File: src/rtl/ov7670_stream_gen_pkg.sv
// Shared OV7670 definitions: FSM state encoding and default DVP frame timing.
// Used by the stream generator, the capture block and benches.
package ov7670_pkg;

    typedef enum logic [2:0] {
        S_IDLE   = 3'd0,
        S_VSYNC  = 3'd1,
        S_VBACK  = 3'd2,
        S_ACTIVE = 3'd3,
        S_VFRONT = 3'd4
    } state_e;

    localparam int H_ACTIVE    = 1280;
    localparam int H_BLANK     = 288;
    localparam int VSYNC_LINES = 3;
    localparam int V_BACK      = 17;
    localparam int V_ACTIVE    = 480;
    localparam int V_FRONT     = 10;

endpackage

File: src/rtl/ov7670_stream_gen_if.sv
// DVP stream generator bus: start level, framebuffer read port and sensor-style outputs.
// No backpressure: the framebuffer must answer every read one cycle later.
interface ov7670_stream_gen_if #(
    parameter int ADDR_W = 8
);
    logic              start;
    logic              fb_rd;
    logic [ADDR_W-1:0] fb_addr;
    logic [7:0]        fb_data;
    logic              vsync;
    logic              href;
    logic [7:0]        d;
    logic              busy;
    logic              frame_done;

    modport master (
        input  start, fb_data,
        output fb_rd, fb_addr, vsync, href, d, busy, frame_done
    );

    modport slave (
        output start, fb_data,
        input  fb_rd, fb_addr, vsync, href, d, busy, frame_done
    );
endinterface

File: src/rtl/ov7670_stream_gen_timing_cnt.sv
// Frame/line counters and FSM; raw rd/vs/busy/done strobes are combinational from state.
// No backpressure: once started a frame always runs to completion.
module ov7670_timing_cnt #(
    parameter int H_ACTIVE    = ov7670_pkg::H_ACTIVE,
    parameter int H_BLANK     = ov7670_pkg::H_BLANK,
    parameter int VSYNC_LINES = ov7670_pkg::VSYNC_LINES,
    parameter int V_BACK      = ov7670_pkg::V_BACK,
    parameter int V_ACTIVE    = ov7670_pkg::V_ACTIVE,
    parameter int V_FRONT     = ov7670_pkg::V_FRONT
) (
    input  logic pclk_24,
    input  logic rst,
    input  logic start_i,
    output logic rd_o,
    output logic vs_o,
    output logic busy_o,
    output logic done_o
);
    import ov7670_pkg::*;

    localparam int LINE  = H_ACTIVE + H_BLANK;
    localparam int H_W   = (LINE > 1) ? $clog2(LINE) : 1;
    localparam int V_M1  = (VSYNC_LINES > V_BACK) ? VSYNC_LINES : V_BACK;
    localparam int V_M2  = (V_ACTIVE > V_FRONT) ? V_ACTIVE : V_FRONT;
    localparam int V_MAX = (V_M1 > V_M2) ? V_M1 : V_M2;
    localparam int V_W   = (V_MAX > 1) ? $clog2(V_MAX) : 1;
    localparam logic [H_W-1:0] H_LAST = H_W'(LINE - 1);
    localparam bit HAS_VBACK  = (V_BACK != 0);
    localparam bit HAS_VFRONT = (V_FRONT != 0);

    state_e         state_q, state_d;
    logic [H_W-1:0] h_q, h_d;
    logic [V_W-1:0] v_q, v_d;
    logic [V_W-1:0] len_m1;
    logic           line_end, last_line, frame_end;

    always_comb begin
        case (state_q)
            S_VSYNC:  len_m1 = V_W'(VSYNC_LINES - 1);
            S_VBACK:  len_m1 = V_W'(V_BACK - 1);
            S_ACTIVE: len_m1 = V_W'(V_ACTIVE - 1);
            S_VFRONT: len_m1 = V_W'(V_FRONT - 1);
            default:  len_m1 = '0;
        endcase
    end

    assign line_end  = (h_q == H_LAST);
    assign last_line = (v_q == len_m1);
    // With no front porch the frame ends on the last active cycle instead.
    assign frame_end = line_end && last_line &&
                       ((state_q == S_VFRONT) || ((state_q == S_ACTIVE) && !HAS_VFRONT));

    always_comb begin
        state_d = state_q;
        h_d     = h_q;
        v_d     = v_q;
        if (state_q == S_IDLE) begin
            if (start_i) state_d = S_VSYNC;
        end else begin
            h_d = line_end ? '0 : h_q + 1'b1;
            if (line_end) begin
                if (last_line) begin
                    v_d = '0;
                    case (state_q)
                        S_VSYNC:  state_d = HAS_VBACK ? S_VBACK : S_ACTIVE;
                        S_VBACK:  state_d = S_ACTIVE;
                        S_ACTIVE: state_d = HAS_VFRONT ? S_VFRONT
                                          : (start_i ? S_VSYNC : S_IDLE);
                        S_VFRONT: state_d = start_i ? S_VSYNC : S_IDLE;
                        default:  state_d = S_IDLE;
                    endcase
                end else begin
                    v_d = v_q + 1'b1;
                end
            end
        end
    end

    always_ff @(posedge pclk_24 or negedge rst) begin
        if (!rst) begin
            state_q <= S_IDLE;
            h_q     <= '0;
            v_q     <= '0;
        end else begin
            state_q <= state_d;
            h_q     <= h_d;
            v_q     <= v_d;
        end
    end

    assign rd_o   = (state_q == S_ACTIVE) && (int'(h_q) < H_ACTIVE);
    assign vs_o   = (state_q == S_VSYNC);
    assign busy_o = (state_q != S_IDLE);
    assign done_o = frame_end;

endmodule

File: src/rtl/ov7670_stream_gen.sv
// Framebuffer-to-DVP stream generator; 2-cycle read-to-href latency, all outputs pipe-aligned.
// No backpressure: reads are issued unconditionally during active line cycles.
module ov7670_stream_gen #(
    parameter int ADDR_W      = 8,
    parameter int H_ACTIVE    = ov7670_pkg::H_ACTIVE,
    parameter int H_BLANK     = ov7670_pkg::H_BLANK,
    parameter int VSYNC_LINES = ov7670_pkg::VSYNC_LINES,
    parameter int V_BACK      = ov7670_pkg::V_BACK,
    parameter int V_ACTIVE    = ov7670_pkg::V_ACTIVE,
    parameter int V_FRONT     = ov7670_pkg::V_FRONT
) (
    input  logic                       pclk_24,
    input  logic                       rst,
    ov7670_stream_gen_if.master        bus
);
    import ov7670_pkg::*;

    logic              rd, vs, run, done;
    logic [ADDR_W-1:0] addr_q, addr_d;
    logic              rd_p1_q, vs_p1_q, busy_p1_q, done_p1_q;
    logic              href_q, vsync_q, busy_q, done_q;
    logic [7:0]        d_q;

    ov7670_timing_cnt #(
        .H_ACTIVE    (H_ACTIVE),
        .H_BLANK     (H_BLANK),
        .VSYNC_LINES (VSYNC_LINES),
        .V_BACK      (V_BACK),
        .V_ACTIVE    (V_ACTIVE),
        .V_FRONT     (V_FRONT)
    ) u_timing (
        .pclk_24 (pclk_24),
        .rst     (rst),
        .start_i (bus.start),
        .rd_o    (rd),
        .vs_o    (vs),
        .busy_o  (run),
        .done_o  (done)
    );

    // Address restarts every frame during vsync and wraps naturally at 2^ADDR_W.
    always_comb begin
        addr_d = addr_q;
        if (vs)      addr_d = '0;
        else if (rd) addr_d = addr_q + 1'b1;
    end

    always_ff @(posedge pclk_24 or negedge rst) begin
        if (!rst) begin
            addr_q    <= '0;
            rd_p1_q   <= 1'b0;
            vs_p1_q   <= 1'b0;
            busy_p1_q <= 1'b0;
            done_p1_q <= 1'b0;
            href_q    <= 1'b0;
            vsync_q   <= 1'b0;
            busy_q    <= 1'b0;
            done_q    <= 1'b0;
            d_q       <= '0;
        end else begin
            addr_q    <= addr_d;
            rd_p1_q   <= rd;
            vs_p1_q   <= vs;
            busy_p1_q <= run;
            done_p1_q <= done;
            href_q    <= rd_p1_q;
            vsync_q   <= vs_p1_q;
            busy_q    <= busy_p1_q;
            done_q    <= done_p1_q;
            d_q       <= rd_p1_q ? bus.fb_data : 8'h00;
        end
    end

    assign bus.fb_rd      = rd;
    assign bus.fb_addr    = addr_q;
    assign bus.vsync      = vsync_q;
    assign bus.href       = href_q;
    assign bus.d          = d_q;
    assign bus.busy       = busy_q;
    assign bus.frame_done = done_q;

endmodule

File: src/flat_wrapper.sv
// flat-port wrapper written by rule: the top's interface ports become plain ports
module ov7670_stream_gen_flat import ov7670_pkg::*;
#(
    parameter int ADDR_W      = 8,
    parameter int H_ACTIVE    = ov7670_pkg::H_ACTIVE,
    parameter int H_BLANK     = ov7670_pkg::H_BLANK,
    parameter int VSYNC_LINES = ov7670_pkg::VSYNC_LINES,
    parameter int V_BACK      = ov7670_pkg::V_BACK,
    parameter int V_ACTIVE    = ov7670_pkg::V_ACTIVE,
    parameter int V_FRONT     = ov7670_pkg::V_FRONT
)
  (pclk_24, rst, bus_start, bus_fb_data, bus_fb_rd, bus_fb_addr, bus_vsync, bus_href, bus_d, bus_busy, bus_frame_done);
  ov7670_stream_gen_if #(.ADDR_W(ADDR_W)) bus_i ();
  input  logic pclk_24;
  input  logic rst;
  input wire logic [$bits(bus_i.start)-1:0] bus_start;
  input wire logic [$bits(bus_i.fb_data)-1:0] bus_fb_data;
  output wire logic [$bits(bus_i.fb_rd)-1:0] bus_fb_rd;
  output wire logic [$bits(bus_i.fb_addr)-1:0] bus_fb_addr;
  output wire logic [$bits(bus_i.vsync)-1:0] bus_vsync;
  output wire logic [$bits(bus_i.href)-1:0] bus_href;
  output wire logic [$bits(bus_i.d)-1:0] bus_d;
  output wire logic [$bits(bus_i.busy)-1:0] bus_busy;
  output wire logic [$bits(bus_i.frame_done)-1:0] bus_frame_done;
  assign bus_i.start = bus_start;
  assign bus_i.fb_data = bus_fb_data;
  assign bus_fb_rd = bus_i.fb_rd;
  assign bus_fb_addr = bus_i.fb_addr;
  assign bus_vsync = bus_i.vsync;
  assign bus_href = bus_i.href;
  assign bus_d = bus_i.d;
  assign bus_busy = bus_i.busy;
  assign bus_frame_done = bus_i.frame_done;
  ov7670_stream_gen #(.ADDR_W(ADDR_W), .H_ACTIVE(H_ACTIVE), .H_BLANK(H_BLANK), .VSYNC_LINES(VSYNC_LINES), .V_BACK(V_BACK), .V_ACTIVE(V_ACTIVE), .V_FRONT(V_FRONT)) u_core (.pclk_24(pclk_24), .rst(rst), .bus(bus_i));
endmodule
File: config.mk
export PLATFORM = ihp-sg13g2
export DESIGN_NAME = ov7670_stream_gen_flat
export DESIGN_NICKNAME = d
export VERILOG_FILES = /design/src/rtl/ov7670_stream_gen_pkg.sv /design/src/rtl/ov7670_stream_gen_if.sv /design/src/rtl/ov7670_stream_gen_timing_cnt.sv /design/src/rtl/ov7670_stream_gen.sv /design/src/flat_wrapper.sv
export SDC_FILE = /design/constraint.sdc
export NUM_CORES = 1
export LEC_CHECK = 0
export ABC_AREA = 1
export BUFFER_PORTS_ARGS = -buffer_cell sg13g2_buf_2
export CAP_MARGIN = 20
export CORE_MARGIN = 20
export CORE_UTILIZATION = 45
export CTS_CLUSTER_DIAMETER = 60
export DETAILED_ROUTE_END_ITERATION = 10
export PLACE_DENSITY = 0.64
export SLEW_MARGIN = 30
export SYNTH_ARGS = -nofsm -noshare
export SYNTH_HDL_FRONTEND = slang
export SYNTH_SLANG_ARGS = --single-unit
File: constraint.sdc
create_clock -name pclk_24 -period 1.4 [get_ports pclk_24]
set_clock_uncertainty 0.1 [all_clocks]
set_input_delay 0.42 -clock pclk_24 [delete_from_list [all_inputs] [get_ports pclk_24]]
set_output_delay 0.42 -clock pclk_24 [all_outputs]
set_load 0.02 [all_outputs]
==> flow_metrics.tcl, run 1 <==
set metrics [dict create \
    synthTopCellsByArea "dfrbpq_1 (59%), nand2_1 (8.2%), nor2_1 (5.6%)" \
    p_per_area_nw_per_um2 514 \
    dpl_cell_area_um2 4310 \
    post-route-drc-count 0 \
    yosysSeqAreaShare 0.588 \
    nFillCells 462 \
    path_class "register to primary output" \
    critPathBufInv 4 \
    die_area_um2 17800 \
    status "complete, no violations" \
    maxCapViolCount 0 \
    design_area_um2 4530 \
    nWellTaps 0 \
    pwr-share-clk 0.219 \
    post-route-period-util 0.966 \
    io_buffers 31 \
    synth.net_count 252 \
    yosys.cell_count.top_type "dfrbpq_1" \
    first_pass_iters 4 \
    grt_remaining_overflow 0 \
    hpwl_um 4670 \
    r2r_slack_ns 0.12 \
    path_common_cell "inv_4" \
    gp_congestion 0.500 \
    grt_max_degree 9 \
    clk_path_buf_depth 2 \
    setup_viol 0 \
    wl_per_cell_um 19.6 \
    hold_buffers 0 \
    max_clock_freq_mhz 739 \
    htreeDepth 3 \
    highest_layer "Metal4" \
    hold_viol 0 \
    vias_per_cell 5.35 \
    fin_tns_setup_ns 0 \
    postLayoutCoreUtil 0.560 \
    maxSlewViolCount 0 \
    initial_core_util 0.484 \
    ioPinCount 32 \
    yosys.area.top_type "dfrbpq_1" \
    vias 1599 \
    path_depth 6 \
    relSlewSlack 0.890 \
    swShare 0.126 \
    wl_um 5860 \
    postSynthCellCount 241 \
    whs_path_depth 0 \
    drive_above_1_share 0.227 \
    cts_buffers 9 \
    nets 311 \
    p_seq_frac 0.766 \
    grt_pass1_vias 1651 \
    cts_sinks 47 \
    die_w_um 133 \
    rsz0062_at_grt "yes" \
    min_path_type "register to register" \
    routed-wl-metal3_um 2730 \
    path_cells "inv_4 -> nand3_1 -> inv_2 -> nand2_2 -> inv_4 -> buf_8" \
    synth_commonest_cells "dfrbpq_1 (47), nand2_1 (44), inv_1 (35), nor2_1 (30), nand3_1 (17)" \
    p_sw_w 0.000293 \
    core_um2 8100 \
    cp_slowest_stage_delay_ns 0.21 \
    syn_area_um2 3920 \
    startpoint_type "register" \
    wl_metal4_um 42 \
    ir_drop_uv 6910 \
    yosysWarnings 1 \
    crit_arrival_ns 0.83 \
    synth.avg_cell_area_um2 16.3 \
    grt_pass1_wl_um 9410 \
    cts_tree "done" \
    cp_data_required_time_ns 0.88 \
    cp-end-kind "primary output" \
    grtUsageTotal 0.0484 \
    cellLeakagePower_nw 242 \
    slowest_stage "dfrbpq_2" \
    synth_top_area_frac 0.588 \
    p_comb_frac 0.015 \
    postRouteAntennaNets 0 \
    first_iter_violations 28 \
    antennaDiodeCount 0 \
    ys_ff_latch 47 \
    min_period_ns 1.35 \
    ys.flop_type "dfrbpq_1" \
    syn_to_final_growth_pct 15.7 \
    die_h_um 133 \
    metal2_length_um 3080 \
    critical_path.top_delay_family "flip-flops" \
    cp_max_fo 4 \
    clockRootBuffer "buf_4" \
    fanout_violations 0 \
    tightestPinTransition_ns 0.276 \
    antenna_found_initial 0 \
    r2r_cells 10 \
    clk_pin_slew_worst_paths_ns 0.05 \
    yosysUniqueCellTypes 23 \
    clock_latency_ns 0.23 \
    intPower_w 0.00204 \
    rows 23 \
]
path summary, 6_finish.rpt:
path,end,from
max in group asynchronous,u_core.u_timing.h_q[2],rst
min reg2reg,u_core.bus.frame_done,u_core.done_p1_q
max,bus_fb_rd,u_core.u_timing.state_q[2]
min in group asynchronous,u_core.bus.fb_addr[6],rst
min,u_core.bus.frame_done,u_core.done_p1_q
max reg2reg,u_core.u_timing.v_q[8],u_core.u_timing.state_q[2]
cells in the final DEF (no fill, tap or decap), types with 4 or more instances in the layout:
cell | Yosys | layout
nand2_2 | 4 | 4
a21oi_1 | 7 | 7
nand2_1 | 44 | 44
o21ai_1 | 9 | 9
buf_4 | 0 | 9
dfrbpq_2 | 0 | 4
xnor2_1 | 6 | 6
nand3_1 | 17 | 17
nor3_2 | 3 | 4
buf_1 | 0 | 13
nor2_1 | 30 | 30
inv_1 | 35 | 34
nor3_1 | 9 | 8
nand2b_1 | 7 | 7
and3_1 | 4 | 4
buf_2 | 1 | 33
dfrbpq_1 | 47 | 43
nor2_2 | 4 | 4
power groups by stage:
stage	clock [W]	sequential [W]	combinational, W
global route	0.000573	0.00178	0.0000384
floorplan	0	0.00181	0.0000000198
detailed placement	0	0.00180	0.0000355
finish	0.000511	0.00178	0.0000344
global placement	0	0.00180	0.0000353
CTS	0.000529	0.00178	0.0000354
layout make-up:
type	count	area, um^2	area share
flip-flops and latches	47	2310	0.510
inverters	38	223	0.0493
clock inverters	1	5.44	0.00120
clock buffers	9	131	0.0288
repair buffers	49	464	0.103
multi-input cells	155	1400	0.308
registers in the layout (all words and copies together) (netlist names):
signal / flops
u_core.u_timing.v_q: 9
u_core.bus.href: 1
u_core.u_timing.h_q: 11
u_core.bus.d: 8
u_core.busy_p1_q: 1
u_core.rd_p1_q: 1
u_core.bus.fb_addr: 8
u_core.vs_p1_q: 1
u_core.bus.busy: 1
u_core.bus.vsync: 1
u_core.done_p1_q: 1
u_core.u_timing.state_q: 3
u_core.bus.frame_done: 1
cell families after synthesis:
kind of cell / after synthesis / share of synthesized area
flip-flops: 47 / 0.588
buffers and inverters: 39 / 0.0574
AND/OR/NAND/NOR: 131 / 0.288
XOR/XNOR: 8 / 0.0296
AO/OA/AOI/OAI: 16 / 0.0371
worst reg2reg max path: cells and delay by family (launching register included):
family	cells	stage delay, ns
buffers and inverters	4	0.36
DFF	1	0.21
and+or+nand+nor	6	0.48
metrics by stage:
stage	total power, W	hold WS (ns)	worst slack [ns]	instances
after floorplan	0.00181	0.0836	0.251	241
after detailed placement	0.00184	0.0845	0.0811	285
after global placement	0.00184	0.0846	0.0978	285
final	0.00233	0.0988	0.0473	299
after global routing	0.00239	0.105	-0.0152	299
after CTS	0.00235	0.101	0.00544	297
layer usage:
layer   track usage  up-vias
Metal1            -      909
Metal2        0.116      674
Metal3       0.0821       16
Metal4            0        0
Metal5            0        -
timing repair:
action,CTS,global route
setup buffers,2,2
endpoints found under the setup margin,1,4
resized for setup,6,3
pin swaps,2,2
Note: power is estimated with default switching activity, not from simulation.
==> run 2, diff against run 1 <==
RECOVER_POWER = 25   (was unset)
==> run 2 against run 1 <==
  * Sequential power barely moved
  * Flip-flop and latch count did not move
  * Sequential share of layout area up 0.21 points
  * Worst hold slack hardly changed
  * Total power is 0.16% lower
  * Final area down 0.40%
  * Global-route usage is the same
  * Clock-buffer cell count unchanged
  * Fmax about the same
  * Register-to-register slack is essentially flat
  * Critical path type unchanged
  * Critical endpoint unchanged
==> flow_metrics.tcl, run 2 (synthesis gave the netlist of run 1 again) <==
set metrics [dict create \
    status "complete, no violations" \
    path_class "register to primary output" \
    first_pass_iters 4 \
    htreeDepth 3 \
    grt_pass1_wl_um 9410 \
    post-route-period-util 0.966 \
    r2r_end "u_core.u_timing.v_q[8]" \
    die_w_um 133 \
    hold_end "u_core.bus.frame_done" \
    syn_to_final_growth_pct 15.2 \
    wl_per_cell_um 19.6 \
    clk_path_buf_depth 2 \
    max_clock_freq_mhz 739 \
    r2r_cells 10 \
    maxSlewViolCount 0 \
    clk_pin_slew_worst_paths_ns 0.05 \
    hold_path.startpoint "u_core.done_p1_q" \
    whs_path_depth 0 \
    cp_max_fo 4 \
    hold_viol 0 \
    nWellTaps 0 \
    place_inst 285 \
    io_buffers 31 \
    grt_pass1_vias 1651 \
    cts_buffers 9 \
    r2r_slack_ns 0.12 \
    gp_congestion 0.500 \
    setup_viol 0 \
    min_period_ns 1.35 \
    design_area_um2 4510 \
    dpl_cell_area_um2 4310 \
    instances_no_fill 299 \
    tightestPinTransition_ns 0.276 \
    cp_data_required_time_ns 0.88 \
    layout_common_cells "nand2_1 (44), dfrbpq_1 (43), inv_1 (34)" \
    hold_buffers 0 \
    first_iter_violations 28 \
    postLayoutCoreUtil 0.557 \
    antenna_found_initial 0 \
    post-route-drc-count 0 \
    rows 23 \
    grt_max_degree 9 \
    ir_drop_uv 6910 \
    vias 1597 \
    regMostFlops "u_core.u_timing.h_q" \
    r2r_start "u_core.u_timing.state_q[2]" \
    largest_register_ffs 11 \
    die_h_um 133 \
    grtUsageTotal 0.0484 \
    nets 311 \
    p_total_w 0.00232 \
    p_per_area_nw_per_um2 515 \
    largestRegisters "u_core.u_timing.h_q (11), u_core.u_timing.v_q (9)" \
    startpoint_type "register" \
    clockRootBuffer "buf_4" \
    cts_sinks 47 \
    cp-end-kind "primary output" \
    die_area_um2 17800 \
    dp_slack_ns 0.0811 \
    rsz0062_at_grt "yes" \
    crit_arrival_ns 0.83 \
    cts_tree "done" \
    final_common_cell "nand2_1" \
    ioPinCount 32 \
    maxCapViolCount 0 \
    relSlewSlack 0.890 \
    vias_per_cell 5.34 \
    cellLeakagePower_nw 242 \
    setup_ws_ns 0.0471 \
    initial_core_util 0.484 \
    postRouteAntennaNets 0 \
    core_um2 8100 \
    antennaDiodeCount 0 \
    min_path_type "register to register" \
    fanout_violations 0 \
    drive_above_1_share 0.221 \
    grt_remaining_overflow 0 \
    wl_um 5850 \
    hpwl_um 4670 \
    clock_latency_ns 0.23 \
]
run 2: what timing repair did:
item	in CTS	in global routing
pin swaps	2	2
resized for setup	6	3
endpoints found under the setup margin	1	4
setup buffers	2	2
run 2: worst max-delay path, cell delays in order, from the launching register on:
cell	delay, ns
dfrbpq_2	0.21
inv_4	0.03
nand3_1	0.11
inv_2	0.06
nand2_2	0.07
inv_4	0.04
buf_8	0.07
run 2: power by group:
| group | internal (W) | switching (W) |
|---|---|---|
| clock | 0.000238 | 0.000272 |
| combinational | 0.0000113 | 0.0000201 |
| sequential | 0.00178 | 0 |
| total | 0.00203 | 0.000292 |
run 2: layout make-up:
| class | instances | area, um^2 |
|---|---|---|
| clock inverter | 1 | 5.44 |
| clock buffer | 9 | 131 |
| sequential | 47 | 2310 |
| inverter | 38 | 223 |
| fill | 465 | 3580 |
| timing repair buffer | 49 | 446 |
| multi-input combinational | 155 | 1400 |
run 2: worst max-delay path by stage:
stage / startpoint / to / cells past startpoint
floorplan: u_core.u_timing.state_q[2] / u_core.u_timing.v_q[8] / 8
global placement: u_core.u_timing.state_q[2] / u_core.u_timing.v_q[8] / 8
detailed placement: u_core.u_timing.state_q[0] / u_core.u_timing.v_q[8] / 8
CTS: u_core.u_timing.h_q[8] / bus_fb_rd / 4
global route: u_core.u_timing.h_q[8] / bus_fb_rd / 4
finish: u_core.u_timing.state_q[2] / bus_fb_rd / 6
run 2: per-layer routing:
metal   vias up  global-route usage  routed length [um]
Metal4        0                   0                  42
Metal2      672               0.116                3080
Metal5        -                   0                   0
Metal3       16              0.0821                2720
Metal1      909                   -                   -
run 2: through the flow:
step	hold WS (ns)	setup TNS, ns
5_1_grt	0.105	-0.0152
2_1_floorplan	0.0836	0
4_1_cts	0.101	0
3_5_place_dp	0.0845	0
3_3_place_gp	0.0846	0
6_report	0.0988	0
==> run 3, diff against run 2 <==
CORE_ASPECT_RATIO = 1.75   (was unset)
==> run 3 against run 2 <==
  * Global-route usage up 0.41 points
  * Fmax is 0.51% higher
  * Die area is 1.7% higher
  * Largest cell class unchanged
  * Via count up 6.3%
==> flow_metrics.tcl, run 3 (synthesis gave the netlist of run 1 again) <==
set metrics [dict create \
    drive_above_1_share 0.205 \
    cp_slowest_stage_delay_ns 0.20 \
    place_inst 286 \
    grt_max_degree 9 \
    cp-end-kind "primary output" \
    ir_drop_uv 3090 \
    vias_per_cell 5.44 \
    maxSlewViolCount 0 \
    clk_path_buf_depth 2 \
    wl_per_cell_um 20.9 \
    post-route-drc-count 0 \
    vias 1697 \
    tightestPinTransition_ns 0.249 \
    rows 31 \
    clockRootBuffer "buf_4" \
    slowest_stage "dfrbpq_2" \
    cts_tree "done" \
    die_w_um 111 \
    grt_pass1_vias 1649 \
    rsz0062_at_grt "yes" \
    path_common_cell "inv_4" \
    pwr-share-clk 0.219 \
    hpwl_um 5030 \
    layout_common_cells "nand2_1 (44), dfrbpq_1 (43), inv_1 (34)" \
    initial_core_util 0.477 \
    holdWs_ns 0.0983 \
    cp_data_required_time_ns 0.88 \
    path_cells "inv_4 -> nand3_1 -> inv_2 -> nand2_2 -> inv_4 -> buf_8" \
    htreeDepth 3 \
    dp_slack_ns 0.0911 \
    clk_pin_slew_worst_paths_ns 0.05 \
    syn_to_final_growth_pct 17.0 \
    hold_viol 0 \
    nets 324 \
    hold_buffers 0 \
    clock_latency_ns 0.22 \
    final_common_cell "nand2_1" \
    regMostFlops "u_core.u_timing.h_q" \
    p_seq_frac 0.767 \
    first_iter_violations 117 \
    intPower_w 0.00203 \
    grtUsageTotal 0.0525 \
    max_clock_freq_mhz 743 \
    post-route-period-util 0.961 \
    cp_max_fo 4 \
    p_total_w 0.00232 \
    cellLeakagePower_nw 246 \
    instances_no_fill 312 \
    swShare 0.125 \
    min_path_type "register to register" \
    cts_sinks 47 \
    startpoint_type "register" \
    io_buffers 31 \
    first_pass_iters 4 \
    die_area_um2 18100 \
    ioPinCount 32 \
    postRouteAntennaNets 0 \
    setup_viol 0 \
    p_per_area_nw_per_um2 507 \
    cts_buffers 9 \
    largest_register_ffs 11 \
    path_class "register to primary output" \
    maxCapViolCount 0 \
    min_period_ns 1.35 \
    die_h_um 163 \
    fanout_violations 0 \
    wl_um 6510 \
    gp_congestion 0.504 \
    crit_arrival_ns 0.83 \
    p_sw_w 0.000291 \
    core_um2 8210 \
    fin_tns_setup_ns 0 \
    p_comb_frac 0.013 \
    nWellTaps 0 \
    antenna_found_initial 0 \
    relSlewSlack 0.901 \
    grt_pass1_wl_um 10100 \
    largestRegisters "u_core.u_timing.h_q (11), u_core.u_timing.v_q (9)" \
    antennaDiodeCount 0 \
    grt_remaining_overflow 0 \
    critical_path.top_delay_family "buffers and inverters" \
    critPathBufInv 4 \
    status "complete, no violations" \
    setup_ws_ns 0.0539 \
]
## run 3: cell types whose count changed in the layout (fill, tap and decap cells not counted), sizes merged
| cell | delta |
|---|---|
| buf | +13 |
## run 3: area by class of cell
type                       count  area (um^2)
fill                         472         3630
sequential                    47         2310
multi-input combinational    155         1390
timing repair buffer          62          524
inverter                      38          223
clock buffer                   9          131
clock inverter                 1         5.44
## run 3: worst register-to-register path, stage delays in order (launching register included)
cell      delay (ns)
dfrbpq_2        0.20
inv_4           0.04
nand3_1         0.11
inv_2           0.06
nand2_2         0.08
buf_1           0.09
buf_1           0.08
nor3_2          0.11
nand2_1         0.10
nor2_2          0.09
o21ai_1         0.07
nor2b_1         0.05
## run 3: worst paths after layout
kind / start / endpoint / slack [ns] / cells after the start
worst max-delay path: u_core.u_timing.state_q[2] / bus_fb_rd / 0.05 / 6
worst min-delay path: u_core.done_p1_q / u_core.bus.frame_done / 0.1 / 0
worst max register to register: u_core.u_timing.state_q[2] / u_core.bus.fb_addr[4] / 0.09 / 11
worst min register to register: u_core.done_p1_q / u_core.bus.frame_done / 0.1 / 0
max in group asynchronous: rst / u_core.u_timing.h_q[2] / 0.37 / 3
min in group asynchronous: rst / u_core.u_timing.v_q[1] / 0.41 / 1
## run 3: metal layers
metal / vias up / track usage / routed length, um
Metal1: 938 / - / -
Metal5: - / 0 / 0
Metal2: 731 / 0.151 / 3810
Metal3: 28 / 0.0700 / 2460
Metal4: 0 / 0 / 246
## run 3: through the flow
| step | utilization | cell area (um^2) |
|---|---|---|
| floorplan | - | 3920 |
| global placement | 0.526 | 4320 |
| detailed placement | 0.526 | 4320 |
| CTS | 0.548 | 4500 |
| global route | 0.558 | 4580 |
| finish | 0.558 | 4580 |
## run 3: timing repair
item / 4_1_cts / 5_1_grt
setup endpoints to repair: 1 / 12
setup buffers: 3 / 13
gates resized for setup: 6 / 3
pin swaps: 3 / 6
## run 3: power by group through the flow
stage          Combinational (W)  Clock (W)  Sequential [W]
2_1_floorplan       0.0000000198          0         0.00181
3_3_place_gp           0.0000345          0         0.00180
3_5_place_dp           0.0000348          0         0.00180
4_1_cts                0.0000349   0.000532         0.00178
5_1_grt                0.0000347   0.000582         0.00178
6_report               0.0000308   0.000510         0.00178
